**src/rtl/instruction_loader_pkg.sv**
```systemverilog
// rtl/instruction_loader_pkg.sv - shared constants for the instruction memory loader
package instruction_loader_pkg;

  localparam int BYTE_LANE_W = 8;
  localparam int LANE_SEL_W  = 2;
  localparam int WORD_W      = 32;

  localparam logic [WORD_W-1:0] HALT_WORD = 32'hFFFF_FFFF;

  localparam logic [2:0] ST_IDLE    = 3'd0;
  localparam logic [2:0] ST_RECEIVE = 3'd1;
  localparam logic [2:0] ST_WRITE   = 3'd2;
  localparam logic [2:0] ST_CHECK   = 3'd3;
  localparam logic [2:0] ST_DONE    = 3'd4;
  localparam logic [2:0] ST_ERROR   = 3'd5;

endpackage

```
**src/rtl/instruction_loader_if.sv**
```systemverilog
// rtl/instruction_loader_if.sv - byte stream in, memory write port and status out
interface instruction_loader_if
  import instruction_loader_pkg::*;
#(
  parameter int MEMORY_WIDTH = BYTE_LANE_W,
  parameter int NB_ADDR      = 32
);

  logic                    i_start;
  logic                    i_byte_valid;
  logic [MEMORY_WIDTH-1:0] i_byte_data;
  logic                    o_byte_ready;
  logic                    o_write_enable;
  logic [NB_ADDR-1:0]      o_write_addr;
  logic [MEMORY_WIDTH-1:0] o_write_data;
  logic                    o_busy;
  logic                    o_done;
  logic                    o_overflow;
  logic [NB_ADDR-1:0]      o_byte_count;

  // master: debug unit / byte source side; slave: the loader itself
  modport master (
    output i_start, i_byte_valid, i_byte_data,
    input  o_byte_ready, o_write_enable, o_write_addr, o_write_data,
           o_busy, o_done, o_overflow, o_byte_count
  );

  modport slave (
    input  i_start, i_byte_valid, i_byte_data,
    output o_byte_ready, o_write_enable, o_write_addr, o_write_data,
           o_busy, o_done, o_overflow, o_byte_count
  );

endinterface

```
**src/rtl/instruction_loader.sv**
```systemverilog
// rtl/instruction_loader.sv - writes a byte stream into instruction memory until an aligned HALT word
module instruction_loader
  import instruction_loader_pkg::*;
#(
  parameter int                    MEMORY_WIDTH     = BYTE_LANE_W,
  parameter int                    MEMORY_DEPTH     = 64,
  parameter int                    NB_ADDR          = 32,
  parameter int                    NB_INSTRUCTION   = WORD_W,
  parameter logic [NB_INSTRUCTION-1:0] HALT_INSTRUCTION = HALT_WORD
) (
  input  logic               i_clock,
  input  logic               i_reset,
  instruction_loader_if.slave bus
);

  logic [2:0]                state_q, state_d;
  logic [NB_ADDR-1:0]        addr_q, addr_d;
  logic [MEMORY_WIDTH-1:0]   byte_q, byte_d;
  logic [NB_INSTRUCTION-1:0] word_q, word_d;
  logic [LANE_SEL_W-1:0]     lane;

  assign lane = addr_q[LANE_SEL_W-1:0];

  always_comb begin
    state_d = state_q;
    addr_d  = addr_q;
    byte_d  = byte_q;
    word_d  = word_q;
    case (state_q)
      ST_IDLE, ST_DONE, ST_ERROR: begin
        if (bus.i_start) begin
          state_d = ST_RECEIVE;
          addr_d  = '0;
          word_d  = '0;
        end
      end
      ST_RECEIVE: begin
        if (bus.i_byte_valid) begin
          byte_d  = bus.i_byte_data;
          state_d = ST_WRITE;
        end
      end
      ST_WRITE: begin
        // little-endian lane placement: address offset k lands in bits [8k+7:8k]
        word_d[int'(lane)*MEMORY_WIDTH +: MEMORY_WIDTH] = byte_q;
        addr_d  = addr_q + 1'b1;
        state_d = (&lane) ? ST_CHECK : ST_RECEIVE;
      end
      ST_CHECK: begin
        if (word_q == HALT_INSTRUCTION)
          state_d = ST_DONE;
        else if (addr_q == NB_ADDR'(MEMORY_DEPTH))
          state_d = ST_ERROR;
        else
          state_d = ST_RECEIVE;
      end
      default: state_d = ST_IDLE;
    endcase
  end

  always_ff @(posedge i_clock or negedge i_reset) begin
    if (!i_reset) begin
      state_q <= ST_IDLE;
      addr_q  <= '0;
      byte_q  <= '0;
      word_q  <= '0;
    end else begin
      state_q <= state_d;
      addr_q  <= addr_d;
      byte_q  <= byte_d;
      word_q  <= word_d;
    end
  end

  // every output decodes straight from registered state, so an async reset clears them at once
  assign bus.o_byte_ready   = (state_q == ST_RECEIVE);
  assign bus.o_write_enable = (state_q == ST_WRITE);
  assign bus.o_write_addr   = (state_q == ST_WRITE) ? addr_q : '0;
  assign bus.o_write_data   = (state_q == ST_WRITE) ? byte_q : '0;
  assign bus.o_busy         = (state_q == ST_RECEIVE) || (state_q == ST_WRITE) ||
                              (state_q == ST_CHECK);
  assign bus.o_done         = (state_q == ST_DONE);
  assign bus.o_overflow     = (state_q == ST_ERROR);
  assign bus.o_byte_count   = addr_q;

endmodule

```
**src/flat_wrapper.sv**
```systemverilog
// flat-port wrapper written by rule: the top's interface ports become plain ports
module instruction_loader_flat import instruction_loader_pkg::*;
#(
  parameter int                    MEMORY_WIDTH     = BYTE_LANE_W,
  parameter int                    MEMORY_DEPTH     = 64,
  parameter int                    NB_ADDR          = 32,
  parameter int                    NB_INSTRUCTION   = WORD_W,
  parameter logic [NB_INSTRUCTION-1:0] HALT_INSTRUCTION = HALT_WORD
)
  (i_clock, i_reset, bus_i_start, bus_i_byte_valid, bus_i_byte_data, bus_o_byte_ready, bus_o_write_enable, bus_o_write_addr, bus_o_write_data, bus_o_busy, bus_o_done, bus_o_overflow, bus_o_byte_count);
  instruction_loader_if #(.MEMORY_WIDTH(MEMORY_WIDTH), .NB_ADDR(NB_ADDR)) bus_i ();
  input  logic i_clock;
  input  logic i_reset;
  input wire logic [$bits(bus_i.i_start)-1:0] bus_i_start;
  input wire logic [$bits(bus_i.i_byte_valid)-1:0] bus_i_byte_valid;
  input wire logic [$bits(bus_i.i_byte_data)-1:0] bus_i_byte_data;
  output wire logic [$bits(bus_i.o_byte_ready)-1:0] bus_o_byte_ready;
  output wire logic [$bits(bus_i.o_write_enable)-1:0] bus_o_write_enable;
  output wire logic [$bits(bus_i.o_write_addr)-1:0] bus_o_write_addr;
  output wire logic [$bits(bus_i.o_write_data)-1:0] bus_o_write_data;
  output wire logic [$bits(bus_i.o_busy)-1:0] bus_o_busy;
  output wire logic [$bits(bus_i.o_done)-1:0] bus_o_done;
  output wire logic [$bits(bus_i.o_overflow)-1:0] bus_o_overflow;
  output wire logic [$bits(bus_i.o_byte_count)-1:0] bus_o_byte_count;
  assign bus_i.i_start = bus_i_start;
  assign bus_i.i_byte_valid = bus_i_byte_valid;
  assign bus_i.i_byte_data = bus_i_byte_data;
  assign bus_o_byte_ready = bus_i.o_byte_ready;
  assign bus_o_write_enable = bus_i.o_write_enable;
  assign bus_o_write_addr = bus_i.o_write_addr;
  assign bus_o_write_data = bus_i.o_write_data;
  assign bus_o_busy = bus_i.o_busy;
  assign bus_o_done = bus_i.o_done;
  assign bus_o_overflow = bus_i.o_overflow;
  assign bus_o_byte_count = bus_i.o_byte_count;
  instruction_loader #(.MEMORY_WIDTH(MEMORY_WIDTH), .MEMORY_DEPTH(MEMORY_DEPTH), .NB_ADDR(NB_ADDR), .NB_INSTRUCTION(NB_INSTRUCTION), .HALT_INSTRUCTION(HALT_INSTRUCTION)) u_core (.i_clock(i_clock), .i_reset(i_reset), .bus(bus_i));
endmodule
```
**config.mk**
```make
export PLATFORM = ihp-sg13g2
export DESIGN_NAME = instruction_loader_flat
export DESIGN_NICKNAME = d
export VERILOG_FILES = /design/src/rtl/instruction_loader_pkg.sv /design/src/rtl/instruction_loader_if.sv /design/src/rtl/instruction_loader.sv /design/src/flat_wrapper.sv
export SDC_FILE = /design/constraint.sdc
export NUM_CORES = 1
export LEC_CHECK = 0
export ABC_AREA = 1
export BUFFER_PORTS_ARGS = -buffer_cell sg13g2_buf_2
export CAP_MARGIN = 20
export CORE_MARGIN = 20
export CORE_UTILIZATION = 40
export DETAILED_ROUTE_END_ITERATION = 8
export PLACE_DENSITY_LB_ADDON = 0.3
export SETUP_SLACK_MARGIN = 0.5
export SLEW_MARGIN = 20
export SYNTH_ARGS = -nofsm -noshare
export SYNTH_HDL_FRONTEND = slang
export SYNTH_SLANG_ARGS = --single-unit
```
**constraint.sdc**
```tcl
create_clock -name i_clock -period 2 [get_ports i_clock]
set_input_delay 0.2 -clock i_clock [delete_from_list [all_inputs] [get_ports i_clock]]
set_output_delay 0.2 -clock i_clock [all_outputs]
set_load 0.01 [all_outputs]
```
==> results.py, run 1 <==
metrics = {
    "logic_synthesis": {
        "synth_warnings": 1,
        "ys_types": 20,
        "post_synth_inst_count": 471,
        "netlist_top_cells_area": "dfrbpq_1, nand2_1, o21ai_1",
        "synth_area_leader_cell": "dfrbpq_1",
        "syn_avg_cell_area_um2": 14.5,
        "post_synth_instance_area_mm2": 0.00682,
        "synth_most_common_cell": "nand2_1",
        "synthTopCellsByCount": "nand2_1, dfrbpq_1, nor2_1",
        "synth_top_cell_area_share": 0.539,
        "yosysSeqAreaShare": 0.539,
        "postSynth.topFlopCell": "dfrbpq_1",
        "syn-num-nets": 483,
        "synth_seq_cells": 75,
    },
    "clocking": {
        "cts_tree": "built",
        "ctsRootBufferMaster": "buf_4",
        "tritoncts_num_sinks": 75,
        "cts-hold-fix-buffers": 0,
        "ctsLongestPathBuffers": 2,
        "clk_pin_slew_worst_paths_ps": 30,
        "clock_latency_ps": 340,
        "cts-buffers-inserted": 17,
        "clock_tree.htree_level_count": 4,
    },
    "final_layout": {
        "area_growth_syn_to_layout_pct": 30.8,
        "stdcell_count": 664,
        "finalInstanceArea_mm2": 0.00892,
        "utilization": 0.549,
        "num-fill-cells": 941,
        "count_of_inserted_antenna_diode_cells": 0,
        "post_route_cells_drive_above_1_share": 0.259,
        "design.final.nets": 664,
    },
    "placed_design": {
        "place_worst_setup_slack_ps": 199,
        "place_hpwl_um": 12100,
        "routabilityCongestion": 0.514,
        "placement.cell_area_mm2": 0.00778,
        "placed_cells": 580,
        "io_buffers": 88,
    },
    "sta": {
        "final-hold-violation-count": 0,
        "min_period_ps": 1610,
        "finClkSkew_ps": 9.93,
        "timing.final.crit_share": 0.807,
        "final.setup.worst_slack_ps": 386,
        "tightest_pin_transition_ps": 441,
        "report.final.slew_viol_count": 0,
        "setup_repair_after_global_routing_missed_its_margin": "true",
        "drv_fanout": 1,
        "finalSetupViolCount": 0,
        "max_clock_freq_ghz": 0.619,
        "timing.hold.ws_ps": 37.4,
        "timing.setup.tns_ps": 0,
        "slew_headroom": 0.824,
    },
    "worst_setup_path": {
        "critical_path.startpoint": "u_core.bus.o_byte_count[1]$_DFFE_PN0P_",
        "slowest_stage": "dfrbpq_2",
        "cp-end-kind": "flip-flop",
        "cp.arrival_ps": 1840,
        "start_kind": "flip-flop",
        "critPathRequiredTime_ps": 2220,
        "critical_path.reg2reg.startpoint": "u_core.bus.o_byte_count[1]$_DFFE_PN0P_",
        "timing.critical_path.slowest_cell_delay_ps": 190,
        "destination_of_the_critical_timing_path": "u_core.bus.o_byte_count[30]$_DFFE_PN0P_",
        "timing.setup.critical_path_class": "reg2reg",
        "crit_path_cell_trace": "nand2_2, nor3_2, nand4_1, nor3_2, nand3_1, nor3_2, buf_2, nand4_1, nor3_1, nand4_1, nand2_1",
        "rrSetupSlack_ps": 390,
        "worstRegToRegCells": 11,
        "timing.critical_path.fanout_max": 3,
        "crit-reg2reg-capture": "u_core.bus.o_byte_count[30]$_DFFE_PN0P_",
    },
    "pwr": {
        "peakVddDrop_v": 0.00888,
        "power_leakage_nw": 502,
        "p_per_cell_area_mw_per_mm2": 566,
        "fin_total_pwr_mw": 5.04,
    },
    "drt": {
        "routed_wire_length_per_instance_um": 24.5,
        "detail_route.wirelength_um": 16300,
        "detailroute.via_count": 3816,
        "drc": 0,
        "initialDrtViolationCount": 196,
        "detail-route-antenna-nets": 0,
        "via_per_inst": 5.75,
        "drt-pass1-iter-count": 4,
    },
    "run_status": {
        "run_status": "complete, but fails checks",
        "violated_checks": "fanout limit",
    },
    "worst_hold_path": {
        "worst_hold_path_type": "in2reg",
        "min_from": "bus_i_byte_data[3]",
    },
    "global_routing": {
        "first_pass_grt_wire_length_um": 24400,
        "grt_max_degree": 17,
        "gr-usage-all-layers": 0.0744,
        "gr-total-overflow": 0,
        "grt_antenna_before_repair": 0,
        "via_count_of_the_first_global_routing_pass": 3719,
    },
    "floorplan": {
        "die_area_mm2": 0.0291,
        "core-area_mm2": 0.0162,
        "taps": 0,
        "i_o_pin_total": 89,
        "fp-row-count": 33,
        "fp.dieW_um": 171,
        "die_h_um": 171,
        "initial_core_utilization": 0.420,
    },
    "job": {
        "maxCapViolations": 0,
    },
}
==> cell type report <==
type / count / area (um2) / share of cell area
Timing Repair Buffer: 173 / 1550 / 0.174
Sequential cell: 75 / 3690 / 0.413
Clock buffer: 26 / 457 / 0.0513
Multi-Input combinational cell: 314 / 2790 / 0.313
Clock inverter: 5 / 27.2 / 0.00305
Inverter: 71 / 412 / 0.0462
==> layout by cell type, fill, tap and decap left out, types with 4 or more instances in the layout <==
master / Yosys / routed
buf_2: 0 / 99
buf_1: 11 / 75
inv_1: 69 / 70
dfrbpq_1: 75 / 69
nand2_1: 81 / 68
o21ai_1: 63 / 63
nor2_1: 73 / 59
nand3_1: 23 / 23
buf_8: 0 / 22
a21oi_1: 21 / 19
nand2_2: 2 / 15
nor2_2: 0 / 14
nand4_1: 13 / 13
nor3_1: 9 / 9
nor4_1: 8 / 8
dfrbpq_2: 0 / 6
nand2b_1: 5 / 5
inv_4: 0 / 4
nor3_2: 4 / 4
nand3b_1: 4 / 4
==> worst max-delay path: cells and delay by family (launching register included) <==
| kind | cells | cell delay [ps] |
|---|---|---|
| and+or+nand+nor | 10 | 1180 |
| DFF | 1 | 190 |
| buffers and inverters | 1 | 130 |
==> kinds of logic after synthesis <==
group           count (synthesis)  synth area share
compound gates                 89             0.121
simple gates                  225             0.272
buf+inv                        82            0.0689
flops                          75             0.539
==> worst min path at each step <==
stage | depth (start not counted) | to
floorplan | 2 | u_core.word_q[2]$_DFFE_PN0P_
detailed placement | 2 | u_core.word_q[23]$_DFFE_PN0P_
finish | 3 | u_core.byte_q[3]$_DFFE_PN0P_
CTS | 3 | u_core.byte_q[1]$_DFFE_PN0P_
global route | 3 | u_core.byte_q[1]$_DFFE_PN0P_
global placement | 2 | u_core.word_q[25]$_DFFE_PN0P_
==> report_power, final <==
group          switching, mW  internal (mW)  total [mW]
Combinational          0.758          0.424        1.18
Sequential             0.150           2.63        2.78
Clock                  0.423          0.661        1.08
Total                   1.33           3.71        5.04
==> routing by layer <==
metal	wire length, um	GRT usage
Metal5	0	0
Metal3	7130	0.117
Metal2	8510	0.189
Metal4	644	0
==> sequential cells by signal, indices dropped and copies added, names as in the netlist <==
name                     count
u_core.bus.o_byte_count     32
u_core.state_q               3
u_core.word_q               32
u_core.byte_q                8
==> repair_timing <==
action,CTS,global route
setup endpoints to repair,55,59
setup buffers,33,20
resized for setup,27,43
pin swaps,12,11
(Power assumes the default switching activity.)
==> inputs of run 2 (changes only) <==
==> constraint.sdc (replaced) <==
create_clock -name i_clock -period 1.3 [get_ports i_clock]
set_input_delay 0.13 -clock i_clock [delete_from_list [all_inputs] [get_ports i_clock]]
set_output_delay 0.13 -clock i_clock [all_outputs]
set_load 0.01 [all_outputs]
==> run 2 against run 1 <==
Effect of this change: the run ends with fanout limit, setup timing unresolved; combinational power grew to 3.1 times the previous value; fmax shrank 18%; clock-buffer cell count grew 1; cell area grew 34%; sequential share of layout area shrank 10 points; highest routed layer is now Metal5; largest power group unchanged; largest cell class is now non-clock buffers; setup slack lost 1100 ps; global-route usage grew 1.7 points; first-iteration DRC count grew 140%; total power grew 91%; wire length grew 36%; die area is the same.
==> results.py, run 2 (synthesis gave the netlist of run 1 again) <==
metrics = {
    "floorplan": {
        "fp-row-count": 33,
        "initial_core_utilization": 0.420,
        "taps": 0,
        "core-area_mm2": 0.0162,
        "fp.dieW_um": 171,
        "die_area_mm2": 0.0291,
        "die_h_um": 171,
        "i_o_pin_total": 89,
    },
    "sta": {
        "max_clock_freq_ghz": 0.507,
        "setup_repair_after_global_routing_missed_its_margin": "true",
        "final-hold-violation-count": 0,
        "min_period_ps": 1970,
        "slew_headroom": 0.907,
        "timing.final.crit_share": 1.52,
        "final.setup.worst_slack_ps": -672,
        "drv_fanout": 1,
        "finClkSkew_ps": 6.66,
        "tightest_pin_transition_ps": 233,
        "report.final.slew_viol_count": 0,
        "finalSetupViolCount": 95,
    },
    "worst_setup_path": {
        "top_delay_family_on_crit_path": "simple AND/OR/NAND/NOR gates",
        "crit_path_cell_trace": "nand2_2, nor3_2, nand4_1, nor3_2, nand3_1, nor3_2, buf_2, nand4_1, buf_1, nor3_2, nand4_1, nand2_1",
        "bufs_and_invs_on_worst_path": 2,
        "cp.arrival_ps": 2180,
        "rrSetupSlack_ps": -670,
        "crit_path_frequent_cell": "nor3_2",
        "timing.setup.critical_path_class": "reg2reg",
        "slowest_stage": "dfrbpq_2",
        "critPathRequiredTime_ps": 1510,
        "crit-reg2reg-capture": "u_core.bus.o_byte_count[30]$_DFFE_PN0P_",
        "timing.critical_path.slowest_cell_delay_ps": 190,
        "start_kind": "flip-flop",
        "cp-end-kind": "flip-flop",
        "critical_path.reg2reg.startpoint": "u_core.bus.o_byte_count[1]$_DFFE_PN0P_",
        "worstRegToRegCells": 12,
        "critical_path.startpoint": "u_core.bus.o_byte_count[1]$_DFFE_PN0P_",
        "timing.critical_path.fanout_max": 3,
    },
    "clocking": {
        "clock_tree.htree_level_count": 4,
        "ctsLongestPathBuffers": 2,
        "tritoncts_num_sinks": 75,
        "cts-buffers-inserted": 17,
        "ctsRootBufferMaster": "buf_4",
        "cts_tree": "built",
        "clock_latency_ps": 340,
        "clk_pin_slew_worst_paths_ps": 40,
    },
    "placed_design": {
        "place_worst_setup_slack_ps": -329,
        "placed_cells": 631,
        "place_hpwl_um": 12600,
        "routabilityCongestion": 0.504,
        "io_buffers": 88,
    },
    "global_routing": {
        "first_pass_grt_wire_length_um": 30000,
        "via_count_of_the_first_global_routing_pass": 4385,
        "gr-total-overflow": 0,
        "gr-usage-all-layers": 0.0918,
        "grt_antenna_before_repair": 0,
        "grt_max_degree": 17,
    },
    "final_layout": {
        "area_growth_syn_to_layout_pct": 75.7,
        "num-fill-cells": 651,
        "most-common-layout-cells": "buf_1, buf_2, buf_8",
        "post_route_cells_drive_above_1_share": 0.457,
        "final_common_cell": "buf_1",
        "count_of_inserted_antenna_diode_cells": 0,
        "stdcell_count": 811,
        "utilization": 0.738,
        "design.final.nets": 810,
    },
    "worst_hold_path": {
        "worst_hold_path_type": "in2async",
    },
    "drt": {
        "routed_wire_length_per_instance_um": 27.4,
        "via_per_inst": 6.02,
        "drt-pass1-iter-count": 5,
        "drc": 0,
        "initialDrtViolationCount": 472,
        "detailroute.via_count": 4881,
        "detail_route.wirelength_um": 22200,
        "detail-route-antenna-nets": 0,
    },
    "pwr": {
        "peakVddDrop_v": 0.0111,
        "p_per_cell_area_mw_per_mm2": 804,
        "fin_total_pwr_mw": 9.63,
        "power_leakage_nw": 402,
    },
    "job": {
        "maxCapViolations": 0,
    },
    "run_status": {
        "violated_checks": "fanout limit, setup timing",
        "run_status": "complete, but fails checks",
    },
}
## run 2: changes by cell type in the layout (fill, tap and decap cells not counted), sizes merged
cell	change
buf	+138
dlygate4sd3	+9
## run 2: area by class of cell
cell class | instances | area [um2] | area share
clock buffer | 27 | 464 | 0.0388
clock inverter | 5 | 27.2 | 0.00227
inverter | 71 | 445 | 0.0371
multi-input combinational | 314 | 3190 | 0.266
sequential | 75 | 3720 | 0.311
timing repair buffer | 319 | 4140 | 0.345
## run 2: per-stage QoR
stage | cell area, um2 | setup TNS, ps | hold WS (ps)
after floorplan | 7320 | -2440 | 227
after global placement | 8450 | -2000 | 278
after detailed placement | 8450 | -3640 | 282
after CTS | 10800 | -4000 | 5.55
after global routing | 12000 | -18210 | 21.7
final | 12000 | -10380 | 35.2
## run 2: how the worst max path moves through the flow
| stage | to | slack [ps] | cells after the start |
|---|---|---|---|
| after detailed placement | u_core.bus.o_byte_count[27]$_DFFE_PN0P_ | -330 | 12 |
| after global placement | u_core.bus.o_byte_count[27]$_DFFE_PN0P_ | -210 | 12 |
| after CTS | u_core.bus.o_byte_count[27]$_DFFE_PN0P_ | -320 | 12 |
| after global routing | u_core.bus.o_byte_count[30]$_DFFE_PN0P_ | -750 | 12 |
| final | u_core.bus.o_byte_count[30]$_DFFE_PN0P_ | -670 | 12 |
| after floorplan | u_core.bus.o_byte_count[30]$_DFFE_PN0P_ | -300 | 11 |
## run 2: repair_timing
| item | CTS | global route |
|---|---|---|
| endpoints found under the hold margin | 8 | 1 |
| pin swaps | 46 | 37 |
| resized for setup | 161 | 95 |
| endpoints found under the setup margin | 147 | 151 |
| setup buffers | 89 | 50 |
| hold buffers | 8 | 1 |
## run 2: routing by layer
metal / vias up / track usage / wire length, um
Metal3: 359 / 0.130 / 8490
Metal1: 2271 / - / -
Metal4: 11 / 0.00316 / 2340
Metal5: - / 0 / 26
Metal2: 2240 / 0.249 / 11400
## run 2: worst reg2reg max path, delay by kind of cell (launching register included)
family,cells,stage delay [ps]
buffers and inverters,2,280
and+or+nand+nor,10,1360
DFF,1,190
## run 2: report_power, final
part           total (mW)  internal (mW)  switching (mW)
registers            4.32           4.05           0.270
logic                3.61           1.91            1.70
clock network        1.70           1.03           0.678
==> inputs of run 3 (changes only) <==
==> constraint.sdc (replaced) <==
create_clock -name i_clock -period 1.3 [get_ports i_clock]
set_input_delay 0.26 -clock i_clock [delete_from_list [all_inputs] [get_ports i_clock]]
set_output_delay 0.26 -clock i_clock [all_outputs]
set_load 0.01 [all_outputs]
==> run 3 against run 2 <==
Effect of this change: the run still ends with fanout limit, setup timing unresolved; sequential cell count stayed put; critical endpoint is now u_core.bus.o_byte_count[27]$_DFFE_PN0P_; largest cell class unchanged; via count shrank 5.1%; largest power group unchanged; clock power about the same.
==> results.py, run 3 (synthesis gave the netlist of run 1 again) <==
metrics = {
    "clocking": {
        "ctsLongestPathBuffers": 2,
        "clk_pin_slew_worst_paths_ps": 40,
        "cts-buffers-inserted": 17,
        "cts_tree": "built",
        "tritoncts_num_sinks": 75,
        "cts-hold-fix-buffers": 0,
        "clock_tree.htree_level_count": 4,
        "clock_latency_ps": 340,
        "ctsRootBufferMaster": "buf_4",
    },
    "global_routing": {
        "via_count_of_the_first_global_routing_pass": 4413,
        "first_pass_grt_wire_length_um": 29600,
        "gr-usage-all-layers": 0.0905,
        "grt_antenna_before_repair": 0,
        "gr-total-overflow": 0,
        "grt_max_degree": 17,
    },
    "drt": {
        "drc": 0,
        "detailroute.via_count": 4634,
        "initialDrtViolationCount": 341,
        "route.metal3.wl_um": 8450,
        "dr_wl_metal4_um": 1590,
        "routed_wire_length_per_instance_um": 26.4,
        "detail-route-antenna-nets": 0,
        "detail_route.wirelength_um": 21200,
        "drt-pass1-iter-count": 5,
        "via_per_inst": 5.75,
        "wl_metal2_um": 11200,
    },
    "final_layout": {
        "area_growth_syn_to_layout_pct": 74.6,
        "utilization": 0.734,
        "most-common-layout-cells": "buf_1, buf_2, o21ai_1",
        "final_common_cell": "buf_1",
        "design.final.nets": 805,
        "post_route_cells_drive_above_1_share": 0.458,
        "count_of_inserted_antenna_diode_cells": 0,
    },
    "sta": {
        "setup_repair_after_global_routing_missed_its_margin": "true",
        "tightest_pin_transition_ps": 227,
        "timing.setup.tns_ps": -11990,
        "final.setup.worst_slack_ps": -526,
        "timing.final.crit_share": 1.40,
        "finClkSkew_ps": 9.29,
        "min_period_ps": 1830,
        "max_clock_freq_ghz": 0.548,
        "slew_headroom": 0.910,
        "report.final.slew_viol_count": 0,
        "drv_fanout": 1,
        "finalSetupViolCount": 78,
        "final-hold-violation-count": 0,
    },
    "pwr": {
        "fin_total_pwr_mw": 9.68,
        "p_per_cell_area_mw_per_mm2": 813,
        "peakVddDrop_v": 0.0143,
        "power_leakage_nw": 405,
    },
    "job": {
        "maxCapViolations": 0,
    },
    "worst_hold_path": {
        "worst_hold_path_type": "in2reg",
        "min_from": "bus_i_byte_data[0]",
    },
    "floorplan": {
        "fp-row-count": 33,
        "fp.dieW_um": 171,
        "die_area_mm2": 0.0291,
        "initial_core_utilization": 0.420,
        "taps": 0,
        "i_o_pin_total": 89,
        "core-area_mm2": 0.0162,
        "die_h_um": 171,
    },
    "run_status": {
        "run_status": "complete, but fails checks",
        "violated_checks": "fanout limit, setup timing",
    },
    "placed_design": {
        "routabilityCongestion": 0.514,
        "place_hpwl_um": 12700,
        "io_buffers": 88,
    },
    "worst_setup_path": {
        "bufs_and_invs_on_worst_path": 3,
        "critical_path.startpoint": "u_core.bus.o_byte_count[2]$_DFFE_PN0P_",
        "crit_path_frequent_cell": "nor3_2",
        "top_delay_family_on_crit_path": "simple AND/OR/NAND/NOR gates",
        "crit_path_cell_trace": "inv_2, nor3_2, nand4_1, nor3_2, nand3_1, nor3_2, nand3_1, buf_1, buf_2, nor2_2, nor2_2, o21ai_1, nand2b_1",
        "critical_path.reg2reg.startpoint": "u_core.bus.o_byte_count[2]$_DFFE_PN0P_",
        "timing.critical_path.fanout_max": 3,
        "timing.critical_path.slowest_cell_delay_ps": 210,
        "slowest_stage": "dfrbpq_2",
        "start_kind": "flip-flop",
        "cp-end-kind": "flip-flop",
        "timing.setup.critical_path_class": "reg2reg",
        "cp.arrival_ps": 2040,
        "critPathRequiredTime_ps": 1520,
    },
}
-- run 3: timing repair --
action	4_1_cts	5_1_grt
cloned	0	0
setup buffers	96	38
gates resized for setup	170	66
pin swaps	36	29
setup endpoints to repair	152	152
-- run 3: worst paths after layout --
| path | end | slack (ps) | cells past startpoint |
|---|---|---|---|
| max in group asynchronous | u_core.word_q[17]$_DFFE_PN0P_ | 690 | 3 |
| worst max register to register | u_core.bus.o_byte_count[27]$_DFFE_PN0P_ | -530 | 13 |
| min in group asynchronous | u_core.bus.o_byte_count[12]$_DFFE_PN0P_ | 160 | 1 |
| worst max-delay path | u_core.bus.o_byte_count[27]$_DFFE_PN0P_ | -530 | 13 |
| worst min-delay path | u_core.byte_q[0]$_DFFE_PN0P_ | 90 | 3 |
| worst min register to register | u_core.word_q[9]$_DFFE_PN0P_ | 290 | 2 |
-- run 3: stage by stage --
stage          cells  hold slack, ps  instance area (um2)  setup WS [ps]
3_3_place_gp     640             279                 8640           -213
5_1_grt          806            68.7                11900           -611
3_5_place_dp     640             281                 8640           -286
6_report         806            91.0                11900           -526
2_1_floorplan    471             266                 7410           -297
4_1_cts          768            73.1                11100           -287
-- run 3: cell type report --
| class | count | area [um2] |
|---|---|---|
| multi-input combinational | 314 | 3200 |
| timing repair buffer | 314 | 4030 |
| inverter | 71 | 466 |
| clock inverter | 5 | 27.2 |
| fill | 638 | 4320 |
| sequential | 75 | 3720 |
| clock buffer | 27 | 464 |
-- run 3: power by group --
group / switching, mW / internal, mW / total, mW
Clock: 0.674 / 1.03 / 1.70
Sequential: 0.289 / 4.05 / 4.34
Combinational: 1.70 / 1.94 / 3.64
-- run 3: layer usage --
metal / part of all wire / GRT usage / up-vias
Metal1: - / - / 2261
Metal2: 0.53 / 0.235 / 2121
Metal3: 0.40 / 0.132 / 250
Metal4: 0.075 / 0.00853 / 2
Metal5: 0.00042 / 0 / -
-- run 3: tightest hold or removal path: cells and delay by family --
kind,cells,cell delay (ps)
simple gates,1,50
buf+inv,1,60
compound gates,1,30
